<file path="config.mk">
export PLATFORM = asap7
export DESIGN_NAME = rr_arbiter_8
export DESIGN_NICKNAME = d
export VERILOG_FILES = /design/src/rtl/arb_pkg.sv /design/src/rtl/rr_pick8.sv /design/src/rtl/rr_arbiter_8.sv
export SDC_FILE = /design/constraint.sdc
export NUM_CORES = 1
export LEC_CHECK = 0
export BUFFER_PORTS_ARGS = -buffer_cell BUFx2_ASAP7_75t_R
export CAP_MARGIN = 20
export CORE_ASPECT_RATIO = 0.6
export CORE_UTILIZATION = 48
export CORNER = TC
export CTS_CLUSTER_SIZE = 24
export DETAILED_ROUTE_END_ITERATION = 8
export PLACE_DENSITY = 0.82
export SLEW_MARGIN = 20
export SYNTH_ARGS = -nofsm -noshare
export SYNTH_HDL_FRONTEND = slang
export SYNTH_SLANG_ARGS = --single-unit
</file>
<file path="constraint.sdc">
# times in ps, capacitances in fF
create_clock -name clk -period 860 [get_ports clk]
set_input_delay 172 -clock clk [delete_from_list [all_inputs] [get_ports clk]]
set_output_delay 172 -clock clk [all_outputs]
set_load 5 [all_outputs]
</file>
<file path="src/rtl/arb_pkg.sv">
// Shared definitions for the 8-way round-robin arbiter slice.
package arb_pkg;

  localparam int unsigned N_REQ = 8;
  localparam int unsigned IDX_W = 3;

  typedef enum logic {
    IDLE  = 1'b0,
    GRANT = 1'b1
  } arb_state_t;

endpackage : arb_pkg

</file>
<file path="src/rtl/rr_pick8.sv">
// Combinational round-robin pick: first set request at or above ptr, wrapping 7->0.
module rr_pick8
  import arb_pkg::*;
(
  input  logic [N_REQ-1:0] req,
  input  logic [IDX_W-1:0] ptr,
  output logic             any,
  output logic [IDX_W-1:0] idx
);

  logic [N_REQ-1:0] rot;
  logic [IDX_W-1:0] off;

  // Rotate so bit 0 is the pointer position, then take the lowest set bit.
  always_comb begin
    rot = '0;
    off = '0;
    for (int i = 0; i < N_REQ; i++) begin
      rot[i] = req[IDX_W'(ptr + IDX_W'(i))];
    end
    for (int i = N_REQ - 1; i >= 0; i--) begin
      if (rot[i]) off = IDX_W'(i);
    end
    any = |req;
    idx = IDX_W'(ptr + off);
  end

endmodule : rr_pick8

</file>
<file path="src/rtl/rr_arbiter_8.sv">
// 8-requester round-robin arbiter with optional hold limit; drives a 3-to-8 decoder.
module rr_arbiter_8
  import arb_pkg::*;
#(
  parameter int unsigned MAX_HOLD = 0,
  parameter int unsigned CNT_W    = 8
) (
  input  logic             clk,
  input  logic             rst_n,
  input  logic [N_REQ-1:0] req,
  output logic             gnt_valid,
  output logic [IDX_W-1:0] gnt_idx,
  output logic [N_REQ-1:0] gnt
);

  localparam bit               HOLD_LIMITED = (MAX_HOLD != 0);
  localparam logic [CNT_W-1:0] HOLD_LAST    = HOLD_LIMITED ? CNT_W'(MAX_HOLD - 1) : '0;

  arb_state_t       state, state_n;
  logic [IDX_W-1:0] rr_ptr, rr_ptr_n;
  logic [CNT_W-1:0] hold_cnt, hold_n;
  logic             valid_n;
  logic [IDX_W-1:0] idx_n;
  logic [N_REQ-1:0] gnt_n;
  logic             pick_any;
  logic [IDX_W-1:0] pick_idx;
  logic             release_c;

  // rr_ptr already sits one past the current holder, so the holder is searched last.
  rr_pick8 u_pick (
    .req (req),
    .ptr (rr_ptr),
    .any (pick_any),
    .idx (pick_idx)
  );

  always_ff @(posedge clk or negedge rst_n) begin
    if (!rst_n) begin
      state     <= IDLE;
      rr_ptr    <= '0;
      hold_cnt  <= '0;
      gnt_valid <= 1'b0;
      gnt_idx   <= '0;
      gnt       <= '0;
    end else begin
      state     <= state_n;
      rr_ptr    <= rr_ptr_n;
      hold_cnt  <= hold_n;
      gnt_valid <= valid_n;
      gnt_idx   <= idx_n;
      gnt       <= gnt_n;
    end
  end

  always_comb begin
    state_n   = state;
    rr_ptr_n  = rr_ptr;
    hold_n    = hold_cnt;
    valid_n   = gnt_valid;
    idx_n     = gnt_idx;
    release_c = !req[gnt_idx] || (HOLD_LIMITED && (hold_cnt == HOLD_LAST));

    case (state)
      IDLE: begin
        if (pick_any) begin
          state_n  = GRANT;
          valid_n  = 1'b1;
          idx_n    = pick_idx;
          rr_ptr_n = IDX_W'(pick_idx + IDX_W'(1));
          hold_n   = '0;
        end
      end
      GRANT: begin
        if (release_c) begin
          if (pick_any) begin
            idx_n    = pick_idx;
            rr_ptr_n = IDX_W'(pick_idx + IDX_W'(1));
            hold_n   = '0;
          end else begin
            state_n = IDLE;
            valid_n = 1'b0;
          end
        end else if (!(&hold_cnt)) begin
          hold_n = CNT_W'(hold_cnt + CNT_W'(1));
        end
      end
      default: begin
        state_n = IDLE;
        valid_n = 1'b0;
      end
    endcase

    // One-hot grant follows the next-state index so it stays aligned with gnt_idx.
    gnt_n = valid_n ? (N_REQ'(1) << idx_n) : '0;
  end

endmodule : rr_arbiter_8

</file>
==> impl_metrics.tcl, run 1 <==
set metrics [dict create \
    status "finished, final reports clean" \
    ant_nets 0 \
    ys.flop_type "DFFASRHQNx1" \
    post_drt_wl_per_cell_um 1.80 \
    register_area_um2 6.07 \
    fill_cells 235 \
    clock-sinks 16 \
    setup_tns_ps 0 \
    grt_util_m4_pct 3.15 \
    syn_inst 175 \
    multi_input_area_um2 13.5 \
    r2r_cells 15 \
    drt_iter0_drc 65 \
    syn_area_um2 21.7 \
    grt_pass1_vias 1495 \
    slew_headroom_pct 69.2 \
    fin_skew_ps 4.68 \
    drtPass1Iterations 4 \
    slowest_delay_ps 91 \
    r2r-end "gnt[2]" \
    pin_count 22 \
    synth-simple-area-share_pct 29.4 \
    drive_gt1_share_pct 37.5 \
    synth-adder-area-share_pct 1.55 \
    hold_violations 0 \
    io_buffers 21 \
    async_flop_share_pct 100 \
    clockRootBuffer "BUFx2" \
    dp_hpwl_um 345 \
    use_m3_pct 11.2 \
    path_clk_slew_ps 30 \
    via_count 1760 \
    core_um2 42.0 \
    ff2ff_setup_slack_ps 290 \
    crit_fanout 15 \
    nets 220 \
    whs_path_depth 2 \
    ys_types 33 \
    initial_core_util_pct 51.7 \
    drt-total-wl_um 439 \
    synth_xor_area_share_pct 7.46 \
    pre_cts_ws_ps 245 \
    crit_top_cell "OA211x2" \
    synthToLayoutAreaGrowth_pct 13.5 \
    synth_comb_area_leader "simple AND/OR/NAND/NOR gates" \
    worstPathRequired_ps 886 \
    synth_warnings 1 \
    critPathKind "reg -> reg" \
    final-setup-viol-count 0 \
    synth-seq-cells 16 \
    mostFrequentLayoutCells "INVx1, OA211x2, BUFx2" \
    grt_pass1_wl_um 701 \
    track_usage_pct 7.12 \
    cp_cell_sequence "BUFx6f -> BUFx6f -> NAND2x1 -> OA211x2 -> OR3x1 -> OA211x2 -> OA211x2 -> OAI21x1 -> FAx1 -> XNOR2x2 -> XNOR2x1 -> AO21x1 -> INVx1 -> NOR2x1 -> AND3x1" \
    fin_crit_ps 570 \
    worstMarginPinSlew_ps 98.6 \
    finalCritPeriodShare_pct 66.2 \
    drv_slew 0 \
    die-area_um2 77.0 \
    htree_levels 1 \
    cts_setup_buffers 0 \
    drv_cap 0 \
    worstSetupStartpointType "register" \
    setup_ws_ps 290 \
    place_congestion 0.601 \
    hp-start "gnt_valid" \
    grt.busiest_layer "M2" \
    cp.arrival_ps 596 \
    die_w_um 10.7 \
    rsz0062_at_grt "no" \
    fmax_mhz 1760 \
    grt_max_degree 32 \
    vias_per_cell 7.21 \
    cp-end-kind "register" \
    die_y_um 7.21 \
    synth_compound_area_share_pct 23.8 \
    overflow 0 \
    r2r-start "rr_ptr[1]" \
    post_cts_resize_count 0 \
    grtUsagem2_pct 19.8 \
    numCtsBuffers 3 \
    ctsHoldBuffers 0 \
    insertedDiodeCount 0 \
    clock_latency_ps 45 \
    min_path_type "reg -> reg" \
    cp_slowest_cell "DFFASRHQNx1" \
    cts_tree "done" \
    fp-row-count 18 \
    drc 0 \
    clock_path_buffers 2 \
    holdPathEnd "gnt_valid" \
    yosysSeqAreaShare_pct 28.0 \
    syn_avg_cell_area_um2 0.124 \
]
metal layers:
metal  part of all wire [%]  wire [um]  up-vias
M2                       42        184      939
M4                       15         68       17
M3                       41        178      146
M6                        0          0        0
M7                        0          0        -
M1                        -          -      658
M5                      1.6          7        0
state kept, by name, summed over array words and instances (netlist names):
signal     cells
rr_ptr         3
gnt_valid      1
gnt            8
gnt_idx        3
state          1
per-stage QoR:
| step | area, um^2 | hold WS [ps] | cells | utilization (%) |
|---|---|---|---|---|
| 6_report | 24.6 | 86.2 | 244 | 58.6 |
| 5_1_grt | 24.6 | 90.4 | 244 | 58.6 |
| 4_1_cts | 24.3 | 85.8 | 242 | 58.0 |
| 3_5_place_dp | 23.9 | 86.9 | 238 | 57.0 |
| 3_3_place_gp | 23.9 | 85.0 | 238 | 57.0 |
| 2_1_floorplan | 22.4 | 83.2 | 190 | - |
critical path: cells and delay by family, from the launching register on:
kind                     cells  cell delay, ps
buffers and inverters        3              88
AO/OA/AOI/OAI                5             182
AND/OR/NAND/NOR              4              92
adder cells (fa/ha/maj)      1              29
XOR/XNOR                     2              62
flip-flops                   1              91
cell type report:
class / instances / share of cell area, %
multi-input combinational: 124 / 54.8
sequential: 16 / 24.6
timing repair buffer: 23 / 7.40
inverter: 25 / 4.50
tap: 36 / 4.26
tie: 16 / 2.84
clock buffer: 4 / 1.60
cell families (layout without fill, tap and decap cells):
kind of cell	Yosys count	after routing
and+or+nand+nor	67	67
AOI/OAI and AO/OA	45	45
xor gates and xnor gates	10	10
other	1	16
DFF	16	16
adders and majority gates	2	2
buffers and inverters	34	52
synth_stat cells (2+ instances only):
master	number	area, um^2
BUFx2	4	0.292
OR3x1	20	1.75
OA21x2	8	0.816
NOR3x1	4	0.642
BUFx3	2	0.175
NAND2x1	17	1.49
INVx1	24	1.05
XNOR2x2	8	1.28
NOR2x1	4	0.350
AO21x1	5	0.437
OA211x2	24	2.80
OAI21x1	4	0.467
OR4x1	3	0.306
AND3x1	5	0.437
AND2x2	5	0.437
DFFASRHQNx1	16	6.07
AND4x1	6	0.612
how the worst max path moves through the flow:
stage	slack, ps	end	cells past startpoint	from
finish	290	gnt[2]	15	rr_ptr[1]
global route	275	gnt[2]	15	rr_ptr[1]
CTS	253	gnt[2]	13	rr_ptr[1]
detailed placement	245	gnt[2]	14	req[6]
global placement	246	gnt[2]	14	req[6]
floorplan	308	gnt[5]	12	req[6]
Power of run 1 is left out: the tool's default activity adds up to more than one toggle a clock period on the data nets, which glitch-free logic cannot reach.
==> run 2: changes to the inputs <==
--- a/config.mk
+++ b/config.mk
@@ -12,7 +12,7 @@
 export CORNER = TC
 export CTS_CLUSTER_SIZE = 24
 export DETAILED_ROUTE_END_ITERATION = 8
-export PLACE_DENSITY = 0.82
+export PLACE_DENSITY = 0.84
 export SLEW_MARGIN = 20
 export SYNTH_ARGS = -nofsm -noshare
 export SYNTH_HDL_FRONTEND = slang
==> constraint.sdc (replaced) <==
# times in ps, capacitances in fF
create_clock -name clk -period 480 [get_ports clk]
set_input_delay 96 -clock clk [delete_from_list [all_inputs] [get_ports clk]]
set_output_delay 96 -clock clk [all_outputs]
set_load 5 [all_outputs]
==> run 2 against run 1 <==
Compared with the run above:
- non-clock buffer count grew 21
- global-route usage grew 0.25 points
- the flow now finishes with violations (negative setup slack)
- cell count grew 8.6%
- critical path depth shrank 1
- clock skew shrank 1.3 ps
- worst hold slack lost 33 ps
- via count grew 6.8%
==> impl_metrics.tcl, run 2 (synthesized netlist as in run 1, its figures left out) <==
set metrics [dict create \
    r2r_cells 14 \
    clock-sinks 16 \
    crit_fanout 31 \
    drc 0 \
    nets 241 \
    violations "negative setup slack" \
    htree_levels 1 \
    die_w_um 10.7 \
    via_count 1880 \
    grt_pass1_wl_um 718 \
    setup_ws_ps -8.58 \
    r2r-start "rr_ptr[1]" \
    top_register "gnt" \
    drv_slew 0 \
    clock_path_buffers 2 \
    pre_cts_ws_ps -8.31 \
    cp.arrival_ps 515 \
    core_um2 42.0 \
    min_path_type "in -> async" \
    post_drt_wl_per_cell_um 1.71 \
    insertedDiodeCount 0 \
    path_clk_slew_ps 27 \
    pin_count 22 \
    worstSetupStartpointType "register" \
    drt-total-wl_um 453 \
    final-setup-viol-count 2 \
    drtPass1Iterations 4 \
    reg.largest.list "gnt (8), gnt_idx (3), rr_ptr (3)" \
    grt_max_degree 32 \
    grt_pass1_vias 1635 \
    die-area_um2 77.0 \
    drt_iter0_drc 14 \
    numCtsBuffers 3 \
    routed-wl-m3_um 184 \
    overflow 0 \
    initial_core_util_pct 51.7 \
    fmax_mhz 2050 \
    fin_skew_ps 3.37 \
    cts_tree "done" \
    largest_register_ff_count 8 \
    ant_nets 0 \
    clock_latency_ps 43 \
    drt-m2-wl_um 182 \
    r2r-end "gnt[2]" \
    placed_area_um2 26.3 \
    ctsHoldBuffers 0 \
    mostFrequentLayoutCells "OA211x2, BUFx2, INVx1" \
    clockRootBuffer "BUFx2" \
    cp-end-kind "register" \
    whs_ps 52.8 \
    worstMarginPinSlew_ps 85.2 \
    finalInstanceArea_um2 26.8 \
    rsz0062_at_grt "yes" \
    critPathKind "reg -> reg" \
    die_y_um 7.21 \
    wl_m4_um 71 \
    fp-row-count 18 \
    dp_hpwl_um 376 \
    place_congestion 0.586 \
    ff2ff_setup_slack_ps -9 \
    slew_headroom_pct 73.4 \
    track_usage_pct 7.37 \
    finalCritPeriodShare_pct 102 \
    utilization_pct 63.8 \
    hold_violations 0 \
    io_buffers 21 \
    vias_per_cell 7.09 \
    drive_gt1_share_pct 46.7 \
    synthToLayoutAreaGrowth_pct 23.5 \
    worstPathRequired_ps 506 \
    drv_cap 0 \
    fin_crit_ps 489 \
    status "finished with violations" \
]
-- run 2: changes by cell type in the layout (fill, tap and decap cells not counted), sizes merged --
cell / before / now
BUF: 27 / 48
-- run 2: layout make-up --
type	instances	area, um^2
tie cells	16	0.700
repair buffers	44	3.66
well taps	36	1.05
fillers	231	15.2
inverters	25	1.12
clock buffers	4	0.394
flip-flops and latches	16	6.07
multi-input cells	124	13.8
-- run 2: how the worst max path moves through the flow --
stage | startpoint | end | slack [ps] | cells past startpoint
detailed placement | req[2] | gnt[1] | -8 | 12
global placement | req[2] | gnt[1] | -6 | 12
global route | rr_ptr[1] | gnt[2] | -9 | 14
floorplan | rr_ptr[1] | gnt[1] | -9 | 13
finish | rr_ptr[1] | gnt[2] | -9 | 14
CTS | rr_ptr[1] | gnt[2] | 5 | 14
-- run 2: worst max-delay path, stage by stage, from the launching register on --
cell and delay [ps]:
DFFASRHQNx1 62, BUFx10 31, NAND2x1 17, OA211x2 42, OR3x1 35, OA211x2 37
OA211x2 35, OAI21x1 21, FAx1 26, XNOR2x2 36, XNOR2x1 24, AO21x2 30
INVx2 14, NOR2x1 15, AND3x1 26
-- run 2: per-layer routing --
layer / global-route usage (%) / part of all wire, % / up-vias
M1: - / - / 700
M2: 19.5 / 40 / 982
M3: 12.5 / 41 / 179
M4: 2.56 / 16 / 19
M5: 1.56 / 3.1 / 0
M6: 0 / 0 / 0
M7: 0 / 0 / -
-- run 2: per-stage QoR --
| step | setup TNS (ps) | std cells |
|---|---|---|
| finish | -12.8 | 265 |
| global placement | -7.56 | 261 |
| CTS | 0 | 265 |
| global route | -17.5 | 265 |
| detailed placement | -17.5 | 261 |
| floorplan | -26.3 | 190 |
-- run 2: what timing repair did --
action / in CTS / in global routing
setup buffers: 0 / 0
endpoints found under the setup margin: 0 / 7
gates resized for setup: 0 / 3
Power of run 2 is left out for the same reason.
==> run 3: changes to the inputs <==
--- a/config.mk
+++ b/config.mk
@@ -13,6 +13,7 @@
 export CTS_CLUSTER_SIZE = 24
 export DETAILED_ROUTE_END_ITERATION = 8
 export PLACE_DENSITY = 0.84
+export SKIP_LAST_GASP = 1
 export SLEW_MARGIN = 20
 export SYNTH_ARGS = -nofsm -noshare
 export SYNTH_HDL_FRONTEND = slang
==> run 3 against run 2 <==
Compared with the run above:
- register-to-register slack about the same
- the flow still finishes with violations (negative setup slack)
- cell area decreased by 0.44%
- highest routed layer unchanged
- clock skew barely moved
- first-iteration DRC count rose by 21%
- via count decreased by 1.2%
- count of clock-buffer cells in the layout stayed put
==> impl_metrics.tcl, run 3 (synthesized netlist as in run 1, its figures left out) <==
set metrics [dict create \
    status "finished with violations" \
    violations "negative setup slack" \
    cts_tree "done" \
    top_register "gnt" \
    post_drt_wl_per_cell_um 1.69 \
    crit_fanout 31 \
    via_count 1858 \
    drc 0 \
    dp_cells 261 \
    clockRootBuffer "BUFx2" \
    path_clk_slew_ps 27 \
    finalCritPeriodShare_pct 102 \
    fmax_mhz 2040 \
    htree_levels 1 \
    fill_cells 233 \
    clock-sinks 16 \
    placed_area_um2 26.3 \
    drt_iter0_drc 17 \
    numCtsBuffers 3 \
    finalInstanceArea_um2 26.7 \
    die_w_um 10.7 \
    worstMarginPinSlew_ps 86.4 \
    startpoint "rr_ptr[1]" \
    ff2ff_setup_slack_ps -9 \
    die-area_um2 77.0 \
    grt_max_degree 32 \
    min_path_type "in -> async" \
    clock_latency_ps 43 \
    rsz0062_at_grt "yes" \
    ant_nets 0 \
    pin_count 22 \
    slew_headroom_pct 73.0 \
    io_buffers 21 \
    clock_path_buffers 2 \
    largest_register_ff_count 8 \
    place_congestion 0.586 \
    fin_skew_ps 3.38 \
    overflow 0 \
    dp_hpwl_um 376 \
    drtPass1Iterations 4 \
    synthToLayoutAreaGrowth_pct 23.0 \
    crit_path_end "gnt[2]" \
    r2r-end "gnt[2]" \
    utilization_pct 63.5 \
    multi_input_area_um2 13.7 \
    setup_ws_ps -9.20 \
    nets 241 \
    mostFrequentLayoutCells "OA211x2, BUFx2, INVx1" \
    track_usage_pct 7.37 \
    hold_violations 0 \
    cts_setup_buffers 0 \
    r2r-start "rr_ptr[1]" \
    worstSetupStartpointType "register" \
    final-setup-viol-count 3 \
    drt-total-wl_um 449 \
    drv_cap 0 \
    worstPathRequired_ps 506 \
    grt_pass1_wl_um 718 \
    cp.arrival_ps 515 \
    vias_per_cell 7.01 \
    whs_ps 52.8 \
    insertedDiodeCount 0 \
    fp-row-count 18 \
    core_um2 42.0 \
    r2r_cells 14 \
    fin_crit_ps 489 \
    drive_gt1_share_pct 45.9 \
    instances_no_fill 265 \
    grt_pass1_vias 1635 \
    register_area_um2 6.07 \
    initial_core_util_pct 51.7 \
    die_y_um 7.21 \
    critPathKind "reg -> reg" \
    drv_slew 0 \
    cp-end-kind "register" \
    reg.largest.list "gnt (8), gnt_idx (3), rr_ptr (3)" \
]
run 3: changes by cell type in the layout (fill, tap and decap cells not counted):
| cell | before | now |
|---|---|---|
| NAND2x2 | 5 | 3 |
| NAND2x1 | 13 | 15 |
run 3: worst min-delay path by stage:
| stage | from | end | slack [ps] | cells after the start |
|---|---|---|---|---|
| global route | rst_n | rr_ptr[2] | 53 | 1 |
| detailed placement | gnt_valid | gnt_valid | 87 | 2 |
| finish | rst_n | gnt[1] | 53 | 1 |
| CTS | rst_n | gnt[1] | 54 | 1 |
| global placement | gnt_valid | gnt_valid | 86 | 2 |
| floorplan | rst_n | gnt[0] | 75 | 0 |
run 3: worst max-delay path, cell delays in order (launching register included):
cell and delay (ps):
DFFASRHQNx1 62, BUFx10 31, NAND2x1 17, OA211x2 44, OR3x1 35, OA211x2 37, OA211x2 35, OAI21x1 21
FAx1 26, XNOR2x2 35, XNOR2x1 24, AO21x2 30, INVx2 14, NOR2x1 15, AND3x1 26
run 3: stage by stage:
step	setup TNS, ps	setup WS [ps]
floorplan	-26.3	-8.97
global placement	-7.56	-5.53
detailed placement	-17.5	-8.31
CTS	0	5.05
global route	-31.6	-10.9
finish	-17.1	-9.20
run 3: timing repair:
action / 4_1_cts / 5_1_grt
hold buffers: 0 / 0
endpoints found under the setup margin: 0 / 7
gates resized for setup: 0 / 1
run 3: routing by layer:
| layer | track usage [%] | vias up | wire, um |
|---|---|---|---|
| M7 | 0 | - | 0 |
| M6 | 0 | 0 | 0 |
| M5 | 1.56 | 0 | 14 |
| M4 | 2.56 | 19 | 69 |
| M3 | 12.5 | 167 | 183 |
| M2 | 19.5 | 972 | 182 |
| M1 | - | 700 | - |
run 3: final cells by class:
| class | count | area share (%) |
|---|---|---|
| multi-input cells | 124 | 51.3 |
| flip-flops and latches | 16 | 22.7 |
| repair buffers | 44 | 13.7 |
| inverters | 25 | 4.21 |
| well taps | 36 | 3.93 |
| tie cells | 16 | 2.62 |
| clock buffers | 4 | 1.48 |
Power of run 3 is left out for the same reason.
